<file path="src/rtl/div_rr_scheduler.sv">
// Two-requester restoring divider with one shared engine.
// Round-robin grant in IDLE, one quotient bit per CALC cycle, held result in RESP.
module div_rr_scheduler #(
    parameter int width = 4
) (
    input  logic             clk,
    input  logic             rst_n,
    input  logic             req0_valid,
    output logic             req0_ready,
    input  logic [width-1:0] req0_a,
    input  logic [width-1:0] req0_b,
    input  logic             req1_valid,
    output logic             req1_ready,
    input  logic [width-1:0] req1_a,
    input  logic [width-1:0] req1_b,
    output logic             rsp_valid,
    input  logic             rsp_ready,
    output logic             rsp_id,
    output logic [width-1:0] rsp_q,
    output logic [width-1:0] rsp_r,
    output logic             rsp_dbz,
    output logic             busy
);

    localparam int CW = $clog2(width + 1);

    typedef enum logic [1:0] {
        S_IDLE,
        S_CALC,
        S_RESP
    } state_t;

    state_t           r_state;
    state_t           w_next;
    logic [CW-1:0]    r_cnt;
    logic             r_ptr;
    logic             r_id;
    logic             r_rsp_id;
    logic [width-1:0] r_b;
    logic [width-1:0] r_rem;
    logic [width-1:0] r_quo;
    logic             r_dbz;

    logic             w_idle;
    logic             w_gnt0;
    logic             w_gnt1;
    logic             w_acc;
    logic             w_acc_id;
    logic [width-1:0] w_acc_a;
    logic [width-1:0] w_acc_b;
    logic             w_last;
    logic [width:0]   w_sh;
    logic [width:0]   w_trial;
    logic             w_fit;

    // r_ptr holds the last granted requester; a tie goes to the other one.
    assign w_idle   = (r_state == S_IDLE);
    assign w_gnt1   = req1_valid & (~req0_valid | ~r_ptr);
    assign w_gnt0   = req0_valid & ~w_gnt1;
    assign req0_ready = w_idle & w_gnt0;
    assign req1_ready = w_idle & w_gnt1;
    assign w_acc    = (req0_valid & req0_ready) | (req1_valid & req1_ready);
    assign w_acc_id = req1_ready;
    assign w_acc_a  = w_acc_id ? req1_a : req0_a;
    assign w_acc_b  = w_acc_id ? req1_b : req0_b;
    assign w_last   = (r_cnt == CW'(1));

    assign w_sh    = {r_rem, r_quo[width-1]};
    assign w_trial = w_sh - {1'b0, r_b};
    assign w_fit   = ~w_trial[width];

    always_ff @(posedge clk) begin
        if (!rst_n) begin
            r_state <= S_IDLE;
        end else begin
            r_state <= w_next;
        end
    end

    always_comb begin
        w_next    = r_state;
        rsp_valid = 1'b0;
        rsp_q     = '0;
        rsp_r     = '0;
        rsp_dbz   = 1'b0;
        busy      = 1'b1;
        unique case (r_state)
            S_IDLE: begin
                busy = 1'b0;
                if (w_acc) begin
                    w_next = (w_acc_b == '0) ? S_RESP : S_CALC;
                end
            end
            S_CALC: begin
                if (w_last) begin
                    w_next = S_RESP;
                end
            end
            S_RESP: begin
                rsp_valid = 1'b1;
                rsp_q     = r_quo;
                rsp_r     = r_rem;
                rsp_dbz   = r_dbz;
                if (rsp_ready) begin
                    w_next = S_IDLE;
                end
            end
            default: begin
                w_next = S_IDLE;
            end
        endcase
    end

    assign rsp_id = r_rsp_id;

    always_ff @(posedge clk) begin
        if (!rst_n) begin
            r_cnt    <= '0;
            r_ptr    <= 1'b1;
            r_id     <= 1'b0;
            r_rsp_id <= 1'b0;
            r_b      <= '0;
            r_rem    <= '0;
            r_quo    <= '0;
            r_dbz    <= 1'b0;
        end else begin
            unique case (r_state)
                S_IDLE: begin
                    if (w_acc) begin
                        r_b   <= w_acc_b;
                        r_id  <= w_acc_id;
                        r_ptr <= w_acc_id;
                        if (w_acc_b == '0) begin
                            r_quo    <= '1;
                            r_rem    <= w_acc_a;
                            r_dbz    <= 1'b1;
                            r_cnt    <= '0;
                            r_rsp_id <= w_acc_id;
                        end else begin
                            r_quo <= w_acc_a;
                            r_rem <= '0;
                            r_dbz <= 1'b0;
                            r_cnt <= CW'(width);
                        end
                    end
                end
                S_CALC: begin
                    r_rem <= w_fit ? w_trial[width-1:0] : w_sh[width-1:0];
                    r_quo <= {r_quo[width-2:0], w_fit};
                    r_cnt <= r_cnt - CW'(1);
                    if (w_last) begin
                        r_rsp_id <= r_id;
                    end
                end
                default: begin
                end
            endcase
        end
    end

endmodule

</file>
<file path="config.mk">
export PLATFORM = ihp-sg13g2
export DESIGN_NAME = div_rr_scheduler
export DESIGN_NICKNAME = d
export VERILOG_FILES = /design/src/rtl/div_rr_scheduler.sv
export SDC_FILE = /design/constraint.sdc
export NUM_CORES = 1
export LEC_CHECK = 0
export BUFFER_PORTS_ARGS = -buffer_cell sg13g2_buf_2
export CORE_MARGIN = 18
export CORE_UTILIZATION = 51
export DETAILED_ROUTE_END_ITERATION = 6
export PLACE_DENSITY = 0.85
export REMOVE_ABC_BUFFERS = 1
export SETUP_SLACK_MARGIN = 0.05
export SLEW_MARGIN = 20
export SYNTH_ARGS = -nofsm -noshare
export SYNTH_HDL_FRONTEND = slang
export SYNTH_SLANG_ARGS = --single-unit
</file>
<file path="constraint.sdc">
create_clock -name clk -period 1.2 [get_ports clk]
set_input_delay 0.06 -clock clk [delete_from_list [all_inputs] [get_ports clk]]
set_output_delay 0.06 -clock clk [all_outputs]
set_load 0.01 [all_outputs]
</file>
==> results of run 1 <==
==> per-layer routing <==
metal / GRT usage, % / vias up / wire length (um)
Metal4: 0 / 0 / 401
Metal3: 11.2 / 69 / 2730
Metal5: 0 / - / 0
Metal2: 19.3 / 801 / 3610
Metal1: - / 940 / -
==> tightest hold or removal path: stages <==
cell,delay [ns]
sg13g2_buf_2,0.05
sg13g2_nand2b_1,0.06
sg13g2_a21oi_1,0.06
==> synth_stat cells, drive strengths merged <==
library cell and n:
and4 5, nand3b 2, or2 4, xnor2 1, inv 10, mux2 8, a21o 3, or4 2
tiehi 1, buf 13, nand3 10, o21ai 12, a221oi 4, and2 17, nor2b 3, nand4 1
a22oi 4, nand2b 5, dfrbpq 21, nor2 26, nand2 15, a21oi 22, nor4 3, nor3 28
==> power groups by stage <==
stage / Clock [mW] / Combinational (mW) / Sequential, mW
after floorplan: 0 / 0.317 / 1.10
after global placement: 0 / 0.503 / 1.10
after detailed placement: 0 / 0.507 / 1.10
after CTS: 0.342 / 0.513 / 1.09
after global routing: 0.373 / 0.641 / 1.11
final: 0.336 / 0.583 / 1.10
==> cell usage in the layout, fill, tap and decap left out, types with 7 or more instances in the layout <==
master,n
sg13g2_buf_2,41
sg13g2_nand3_1,10
sg13g2_nor3_1,23
sg13g2_tiehi,21
sg13g2_buf_4,7
sg13g2_nand2_1,15
sg13g2_dfrbpq_1,16
sg13g2_nor2_1,24
sg13g2_buf_1,25
sg13g2_mux2_1,8
sg13g2_a21oi_1,18
sg13g2_and2_1,17
sg13g2_inv_1,10
sg13g2_o21ai_1,12
==> worst max-delay path by stage <==
stage          endpoint       start
2_1_floorplan  r_rem[1]  r_state[1]
3_3_place_gp   r_rem[1]      r_b[0]
3_5_place_dp   r_rem[0]      r_b[0]
4_1_cts        r_rem[1]  r_state[0]
5_1_grt        r_rem[1]    r_quo[3]
6_report       r_rem[3]      r_b[0]
==> cell type report <==
cell class                      count  area (sq um)  share of cell area (%)
Clock buffer                        5          72.6                    1.92
Tie cell                           21           152                    4.04
Multi-Input combinational cell    175          1810                    47.9
Inverter                           10          59.9                    1.59
Timing Repair Buffer               70           630                    16.7
Clock inverter                      3          16.3                   0.432
Sequential cell                    21          1040                    27.5
==> kinds of logic (layout without fill, tap and decap cells) <==
| logic type | after synthesis | count (layout) | synth area share [%] |
|---|---|---|---|
| compound gates | 45 | 45 | 15.5 |
| xor+xnor | 1 | 1 | 0.499 |
| buf+inv | 23 | 88 | 5.24 |
| flops | 21 | 21 | 35.4 |
| mux | 8 | 8 | 4.99 |
| other cells | 1 | 21 | 0.250 |
| simple gates | 121 | 121 | 38.1 |
==> through the flow <==
step | setup WS, ns | hold slack (ns) | TNS, ns
after floorplan | -0.291 | 0.124 | -1.71
after global placement | 0.0258 | 0.271 | 0
after detailed placement | 0.0185 | 0.276 | 0
after CTS | 0.0460 | 0.0670 | 0
after global routing | -0.110 | 0.0667 | -0.291
final | 0.00685 | 0.0710 | 0
==> registers in the layout (all words and copies together) (netlist names) <==
signal	count
r_b	4
r_quo	4
r_cnt	3
rsp_id	1
r_state	2
r_dbz	1
r_rem	4
r_id	1
r_ptr	1
==> repair_timing <==
action | 4_1_cts | 5_1_grt
endpoints found under the setup margin | 10 | 22
gates resized for setup | 3 | 25
setup buffers | 0 | 11
pin swaps | 4 | 15
==> out/results.tsv, run 1 <==
stage	metric	value	unit
outcome	result of the run	complete, no violations	
synth	summed instance area of the synthesized netlist	0.00291	sq mm
clock_network	Max H-tree Level	2	
floorplan	core area	0.00538	sq mm
detailed_routing	vias after detailed routing	1810	
pwr	clock share of power	16.7	%
synth	Post-Syn Instances	220	
cells_and_area	Non-Filler Cell Area, Final	0.00378	sq mm
critical_path	Reg2Reg Capture Point	r_rem[3]	
critical_path	worst setup path category	flip-flop to flip-flop	
floorplan	number of primary I/O pins	35	
grt	gr usage total	7.36	%
clock_network	clock sink total	21	
hold_path	path type of the worst min-delay path	input pin to flip-flop	
detailed_routing	total DRC errors in the routed layout	0	
floorplan	number of well taps	0	
synth	Cell variety after synth	29	
timing	pin slew with the least headroom to its limit	0.208	ns
synth	warnings from Yosys	1	
synth	total of flip-flops plus latches after synthesis	21	
pwr	sequential share of power	54.5	%
detailed_routing	Routed WL per cell	22.1	um
detailed_routing	drt total wl	6750	um
floorplan	DIE HEIGHT	111	um
pwr	ratio of total power to cell area	535	mW/mm^2
run	count of max-cap constraint violations	0	
timing	number of max-fanout violations in the final report	0	
timing	unrepaired setup endpoints after global routing	yes	
cells_and_area	Filler Cell Count	289	
pwr	total design power	2.02	mW
floorplan	initial core utilization	54.0	%
synth	synthesized area per cell	13.2	sq um
clock_network	quantity of hold-fixing buffers added after cts	0	
clock_network	Clock Path Buffers	2	
critical_path	highest net fanout along the worst path	4	
timing	upper clock frequency limit	838	MHz
critical_path	startpoint kind of the worst setup timing path	flip-flop	
cells_and_area	P&R area growth vs syn	29.9	%
detailed_routing	first-pass iteration count of the detailed router	4	
placed_design	Port-buffer cells	34	
placed_design	final estimated routing congestion in global placement	0.492	
grt	vias in the first global route	1709	
critical_path	data required time at the worst endpoint	1.26	ns
timing	part of the cycle the worst path needs	99.4	%
floorplan	die area	0.0124	sq mm
hold_path	hold path startpoint	rsp_ready	
critical_path	Bufs and invs on worst path	1	
timing	relative slew slack	91.7	%
clock_network	worst skew pair latency	0.20	ns
cells_and_area	post-route core utilization	70.2	%
synth	share of the synthesized area in the top cell type	35.4	%
grt	overall overflow remaining after global route	0	
critical_path	logic depth of the worst setup path including buffers	7	
clock_network	CTS tree	built	
pwr	Internal	1.47	mW
clock_network	register clock-pin slew on the reported worst setup and hold paths	0.04	ns
floorplan	number of placement rows	19	
placed_design	DP Area	0.00349	sq mm
cells_and_area	diode insertion count for antenna repair	0	
critical_path	register-to-register setup slack	0.007	ns
clock_network	Inserted Clock Buffers	5	
critical_path	critical path's largest stage delay	0.21	ns
hold_path	cell depth of the worst min-delay path	3	
critical_path	slowest stage cell, crit path	sg13g2_dfrbpq_2	
timing	minimum clock period	1.19	ns
pwr	net switching power	0.546	mW
pwr	Worst IR Drop VDD	5.64	mV
critical_path	Worst path top cell family by delay	compound AO/OA/AOI/OAI gates	
critical_path	Crit. End Element	flip-flop	
detailed_routing	count of nets left with antenna violations after detail routing	0	
synth	leading post-synthesis cells by cell area	sg13g2_dfrbpq_1, sg13g2_nor3_1, sg13g2_a21oi_1, sg13g2_nor2_1, sg13g2_and2_1	
pwr	Leakage	118	nW
cells_and_area	fraction of final layout cells with drive strength greater than 1	25.6	%
critical_path	r2r worst-path depth	7	
placed_design	placed wire-length estimate	5040	um
timing	Final Hold Viols	0	
critical_path	critical path cell sequence	nand3b_1, buf_1, and2_1, o21ai_1, a21oi_2, mux2_1, a221oi_1	
floorplan	die boundary width	111	um
cells_and_area	non-filler instance count after layout	305	
synth	library cell occupying the most area in the post-synthesis netlist	sg13g2_dfrbpq_1	
clock_network	master cell of the clock root buffer	sg13g2_buf_4	
placed_design	cell count after placement	286	
cells_and_area	Final nets	325	
grt	number of antenna violations at the first check in global routing	0	
synth	post-synthesis sequential area ratio	35.4	%
detailed_routing	vias per std cell	5.93	
hold_path	worst hold path endpoint	r_state[1]	
detailed_routing	Detailed Route Iter0 Violations	110	
critical_path	beginning of the worst register-to-register path	r_b[0]	
timing	final setup skew	0.00644	ns
critical_path	Critical Path AT	1.25	ns
grt	first-pass GRT wire length	10300	um
pwr	proportion of power drawn by combinational gates	28.9	%
timing	# setup viols final	0	
timing	final max-slew violation count	0	
pwr	net switching share of the total power	27.0	%
grt	pin count of the biggest net entering global routing	9	
Note: power is estimated with default switching activity, not from simulation.
==> run 2, diff against run 1 <==
--- a/constraint.sdc
+++ b/constraint.sdc
@@ -3,2 +3,2 @@
 set_output_delay 0.06 -clock clk [all_outputs]
-set_load 0.01 [all_outputs]
+set_load 0.05 [all_outputs]
==> out/results.tsv, run 2 (synthesis results as in run 1) <==
stage	metric	value	unit
clock_network	worst skew pair latency	0.20	ns
cells_and_area	Non-Filler Cell Area, Final	0.00380	sq mm
outcome	result of the run	complete, no violations	
pwr	ratio of total power to cell area	536	mW/mm^2
floorplan	initial core utilization	54.0	%
detailed_routing	vias per std cell	5.88	
detailed_routing	count of nets left with antenna violations after detail routing	0	
floorplan	core area	0.00538	sq mm
clock_network	clock sink total	21	
critical_path	critical path cell sequence	nand2b_2, a221oi_1, nor3_2, or2_1, a221oi_1, and4_1	
cells_and_area	most common cell after layout, fill and taps aside	sg13g2_buf_2	
clock_network	quantity of hold-fixing buffers added after cts	0	
critical_path	worst setup path category	flip-flop to flip-flop	
placed_design	worst setup slack after placement	0.0185	ns
placed_design	cell count after placement	286	
critical_path	Bufs and invs on worst path	0	
critical_path	data required time at the worst endpoint	1.29	ns
floorplan	die area	0.0124	sq mm
cells_and_area	Filler Cell Count	285	
grt	global routing usage on Metal4	0	%
grt	overall overflow remaining after global route	0	
critical_path	critical path's most frequent cell	sg13g2_a221oi_1	
floorplan	die boundary width	111	um
pwr	net switching power	0.563	mW
critical_path	Critical Path AT	1.27	ns
cells_and_area	diode insertion count for antenna repair	0	
timing	minimum clock period	1.18	ns
timing	pin slew with the least headroom to its limit	0.208	ns
critical_path	slowest stage cell, crit path	sg13g2_dfrbpq_1	
detailed_routing	Routed WL per cell	21.8	um
detailed_routing	first-pass iteration count of the detailed router	4	
hold_path	hold path startpoint	rsp_ready	
cells_and_area	commonest cells after routing, fill and taps aside	sg13g2_buf_2, sg13g2_nor2_1, sg13g2_buf_1, sg13g2_nor3_1, sg13g2_tiehi	
critical_path	Crit. End Element	flip-flop	
detailed_routing	Detailed Route Iter0 Violations	124	
grt	global-route Metal2 utilization	19.3	%
timing	number of max-fanout violations in the final report	0	
clock_network	CTS tree	built	
run	count of max-cap constraint violations	0	
hold_path	cell depth of the worst min-delay path	3	
placed_design	Port-buffer cells	34	
detailed_routing	drt total wl	6630	um
critical_path	Worst path top cell family by delay	simple AND/OR/NAND/NOR gates	
timing	post-layout worst setup margin	0.0153	ns
critical_path	critical path's largest stage delay	0.19	ns
grt	pin count of the biggest net entering global routing	9	
hold_path	worst hold path endpoint	r_state[1]	
clock_network	Inserted Clock Buffers	5	
critical_path	r2r worst-path depth	6	
critical_path	highest net fanout along the worst path	4	
pwr	Leakage	118	nW
critical_path	register-to-register setup slack	0.02	ns
timing	upper clock frequency limit	844	MHz
hold_path	path type of the worst min-delay path	input pin to flip-flop	
grt	routing layer with the top usage in global route	Metal2	
placed_design	DP Area	0.00349	sq mm
grt	GR Layer Usage Metal3	11.2	%
clock_network	Max H-tree Level	2	
placed_design	final estimated routing congestion in global placement	0.492	
detailed_routing	vias after detailed routing	1786	
timing	# setup viols final	0	
cells_and_area	P&R area growth vs syn	30.6	%
grt	vias in the first global route	1710	
floorplan	DIE HEIGHT	111	um
pwr	net switching share of the total power	27.7	%
cells_and_area	Final nets	324	
grt	number of antenna violations at the first check in global routing	0	
detailed_routing	total DRC errors in the routed layout	0	
pwr	Internal	1.47	mW
pwr	clock share of power	16.5	%
clock_network	Clock Path Buffers	2	
cells_and_area	fraction of final layout cells with drive strength greater than 1	25.3	%
pwr	Worst IR Drop VDD	5.66	mV
pwr	proportion of power drawn by combinational gates	29.4	%
timing	final max-slew violation count	0	
grt	gr usage total	7.37	%
cells_and_area	non-filler instance count after layout	304	
floorplan	number of well taps	0	
critical_path	startpoint kind of the worst setup timing path	flip-flop	
clock_network	register clock-pin slew on the reported worst setup and hold paths	0.05	ns
timing	part of the cycle the worst path needs	98.7	%
cells_and_area	registers with the most flip-flops	r_b (4), r_quo (4), r_rem (4)	
timing	relative slew slack	91.7	%
pwr	sequential share of power	54.0	%
critical_path	Reg2Reg Capture Point	r_rem[1]	
critical_path	beginning of the worst register-to-register path	r_quo[3]	
timing	Final Hold Viols	0	
timing	unrepaired setup endpoints after global routing	yes	
floorplan	number of placement rows	19	
clock_network	master cell of the clock root buffer	sg13g2_buf_4	
placed_design	placed wire-length estimate	5040	um
grt	first-pass GRT wire length	10300	um
timing	WHS	0.0693	ns
timing	final setup skew	0.00660	ns
timing	setup TNS after final layout	0	ns
floorplan	number of primary I/O pins	35	
run 2: cell type report:
cell class	count	area [sq um]	area share [%]
clock inverter	3	16.3	0.430
inverter	10	59.9	1.58
clock buffer	5	72.6	1.91
tie	21	152	4.02
multi-input combinational	175	1800	47.5
sequential	21	1040	27.3
timing repair buffer	69	655	17.3
run 2: worst max path at each step:
stage | startpoint | to | slack, ns | cells after the start
after floorplan | r_state[1] | r_rem[1] | -0.44 | 7
after detailed placement | r_b[0] | r_rem[0] | 0.02 | 6
after CTS | r_state[0] | r_rem[1] | 0.05 | 7
final | r_quo[3] | r_rem[1] | 0.02 | 6
after global placement | r_b[0] | r_rem[1] | 0.03 | 6
after global routing | r_quo[3] | r_rem[1] | -0.09 | 6
run 2: worst register-to-register path, stage delays in order (launching register included):
cell	delay (ns)
sg13g2_dfrbpq_1	0.19
sg13g2_nand2b_2	0.12
sg13g2_a221oi_1	0.19
sg13g2_nor3_2	0.10
sg13g2_or2_1	0.16
sg13g2_a221oi_1	0.16
sg13g2_and4_1	0.16
run 2: timing repair:
action                     4_1_cts  5_1_grt
pin swaps                        3       16
setup buffers                    1        9
resized for setup                4       29
setup endpoints to repair       11       23
run 2: routing by layer:
| metal | wire, um | vias up |
|---|---|---|
| Metal5 | 0 | - |
| Metal1 | - | 938 |
| Metal4 | 485 | 0 |
| Metal2 | 3450 | 767 |
| Metal3 | 2690 | 81 |
run 2: power by group through the flow:
stage / registers, mW / logic [mW] / clock network, mW
after floorplan: 1.10 / 0.342 / 0
after global placement: 1.10 / 0.530 / 0
after detailed placement: 1.10 / 0.534 / 0
after CTS: 1.09 / 0.541 / 0.342
after global routing: 1.11 / 0.662 / 0.373
final: 1.10 / 0.599 / 0.336
run 2: per-stage QoR:
step	util (%)	power (mW)
floorplan	-	1.45
global placement	64.8	1.63
detailed placement	64.8	1.64
CTS	66.9	1.98
global route	70.6	2.14
finish	70.6	2.03
==> run 3, diff against run 2 <==
CELL_PAD_IN_SITES_DETAIL_PLACEMENT = 1   (was not set)
CELL_PAD_IN_SITES_GLOBAL_PLACEMENT = 2   (was not set)
CORE_UTILIZATION = 31   (was 51)
PLACE_DENSITY = 0.84   (was 0.85)
==> out/results.tsv, run 3 (synthesis results as in run 1) <==
stage	metric	value	unit
pwr	Leakage	313	nW
clock_network	Max H-tree Level	2	
pwr	total design power	2.06	mW
detailed_routing	count of nets left with antenna violations after detail routing	0	
clock_network	Clock Path Buffers	2	
critical_path	Critical Path Source	r_ptr	
outcome	failing checks	setup timing	
timing	minimum clock period	1.21	ns
critical_path	data required time at the worst endpoint	1.27	ns
timing	pin slew with the least headroom to its limit	0.282	ns
timing	WHS	0.0696	ns
grt	pin count of the biggest net entering global routing	9	
timing	upper clock frequency limit	829	MHz
detailed_routing	Routed WL per cell	24.1	um
placed_design	final estimated routing congestion in global placement	0.501	
detailed_routing	vias per std cell	5.71	
floorplan	number of well taps	0	
detailed_routing	first-pass iteration count of the detailed router	4	
cells_and_area	fraction of final layout cells with drive strength greater than 1	25.7	%
detailed_routing	drt total wl	7610	um
pwr	Worst IR Drop VDD	3.88	mV
timing	unrepaired setup endpoints after global routing	yes	
critical_path	beginning of the worst register-to-register path	r_ptr	
cells_and_area	registers with the most flip-flops	r_b (4), r_quo (4), r_rem (4)	
grt	overall overflow remaining after global route	0	
clock_network	Inserted Clock Buffers	5	
critical_path	register-to-register setup slack	-0.007	ns
clock_network	register clock-pin slew on the reported worst setup and hold paths	0.05	ns
cells_and_area	non-filler instance count after layout	315	
timing	# setup viols final	1	
cells_and_area	Filler Cell Count	700	
detailed_routing	Detailed Route Iter0 Violations	82	
run	count of max-cap constraint violations	0	
grt	vias in the first global route	1903	
placed_design	worst setup slack after placement	-0.0109	ns
critical_path	Crit. End Element	flip-flop	
critical_path	critical path's largest stage delay	0.20	ns
placed_design	placed wire-length estimate	6090	um
timing	post-layout worst setup margin	-0.00656	ns
timing	final setup skew	0.00845	ns
clock_network	worst skew pair latency	0.19	ns
detailed_routing	vias after detailed routing	1798	
critical_path	critical path cell sequence	nand2_1, nand3_1, buf_1, nand3_1, and2_1, a221oi_1, and4_1	
timing	number of max-fanout violations in the final report	0	
floorplan	number of placement rows	25	
clock_network	clock sink total	21	
grt	gr usage total	6.05	%
floorplan	initial core utilization	31.9	%
cells_and_area	Reg area	0.00104	sq mm
cells_and_area	area used by multi-input combinational logic	0.00180	sq mm
timing	final max-slew violation count	0	
outcome	result of the run	finished, violations left	
critical_path	startpoint kind of the worst setup timing path	flip-flop	
cells_and_area	Final nets	335	
critical_path	highest net fanout along the worst path	7	
cells_and_area	P&R area growth vs syn	32.4	%
critical_path	Critical Path AT	1.28	ns
critical_path	Reg2Reg Capture Point	r_rem[1]	
placed_design	Port-buffer cells	34	
critical_path	slowest stage cell, crit path	sg13g2_dfrbpq_2	
timing	Final Hold Viols	0	
cells_and_area	commonest cells after routing, fill and taps aside	sg13g2_buf_2, sg13g2_buf_1, sg13g2_nor3_1, sg13g2_nor2_1, sg13g2_tiehi	
critical_path	r2r worst-path depth	7	
detailed_routing	total DRC errors in the routed layout	0	
cells_and_area	diode insertion count for antenna repair	0	
floorplan	core area	0.00912	sq mm
critical_path	critical path's most frequent cell	sg13g2_nand3_1	
critical_path	crit path to	r_rem[1]	
floorplan	die boundary width	133	um
floorplan	DIE HEIGHT	133	um
clock_network	CTS tree	built	
placed_design	cell count after placement	296	
clock_network	quantity of hold-fixing buffers added after cts	0	
clock_network	master cell of the clock root buffer	sg13g2_buf_4	
timing	relative slew slack	88.7	%
pwr	ratio of total power to cell area	536	mW/mm^2
grt	first-pass GRT wire length	12200	um
floorplan	number of primary I/O pins	35	
critical_path	worst setup path category	flip-flop to flip-flop	
grt	number of antenna violations at the first check in global routing	0	
hold_path	path type of the worst min-delay path	input pin to flip-flop	
floorplan	die area	0.0176	sq mm
timing	part of the cycle the worst path needs	101	%
cells_and_area	most common cell after layout, fill and taps aside	sg13g2_buf_2	
[run 3: cell count changes in the layout (fill, tap and decap cells not counted), moves of 2 or more]
cell	before	now
sg13g2_buf_1	24	32
sg13g2_nand2b_2	3	1
sg13g2_nor2_2	2	4
sg13g2_buf_2	35	44
sg13g2_nor2_1	24	22
sg13g2_nand2b_1	2	4
sg13g2_buf_4	13	7
[run 3: where the power goes]
part           switching [mW]  internal [mW]
logic                   0.355          0.271
clock network           0.181          0.162
registers              0.0444           1.05
[run 3: how the worst min path moves through the flow]
stage | startpoint | end | slack (ns) | cells past startpoint
after CTS | rsp_ready | r_state[1] | 0.06 | 3
after global routing | rsp_ready | r_state[1] | 0.06 | 3
after floorplan | rst_n | r_ptr | 0.12 | 1
after global placement | rsp_ready | r_state[1] | 0.27 | 3
after detailed placement | rsp_ready | r_state[1] | 0.27 | 3
final | rsp_ready | r_state[1] | 0.07 | 3
[run 3: per-stage QoR]
step	instance area (sq um)	util [%]	setup TNS, ns
2_1_floorplan	2950	-	-3.77
5_1_grt	3850	42.2	-0.342
3_5_place_dp	3540	38.8	-0.0109
6_report	3850	42.2	-0.00656
4_1_cts	3710	40.6	0
3_3_place_gp	3540	38.8	0
[run 3: cell type report]
cell class,instances,area share (%)
tie,21,3.96
clock inverter,3,0.424
multi-input combinational,175,46.9
inverter,10,1.51
clock buffer,5,1.89
timing repair buffer,80,18.4
sequential,21,27.0
[run 3: repair_timing]
item                                    4_1_cts  5_1_grt
setup buffers                                 5        6
gates resized for setup                      11       24
pin swaps                                     9       13
endpoints found under the setup margin       13       24
[run 3: per-layer routing]
layer   vias up  wire (um)  global-route usage [%]
Metal5        -          0                       0
Metal4        0        175                       0
Metal3       24       3080                    8.93
Metal2      814       4360                    16.2
Metal1      960          -                       -
[run 3: worst max-delay path: cells and delay by family, from the launching register on]
family / cells / cell delay (ns)
compound gates: 1 / 0.18
buf+inv: 1 / 0.17
flops: 1 / 0.20
simple gates: 5 / 0.54
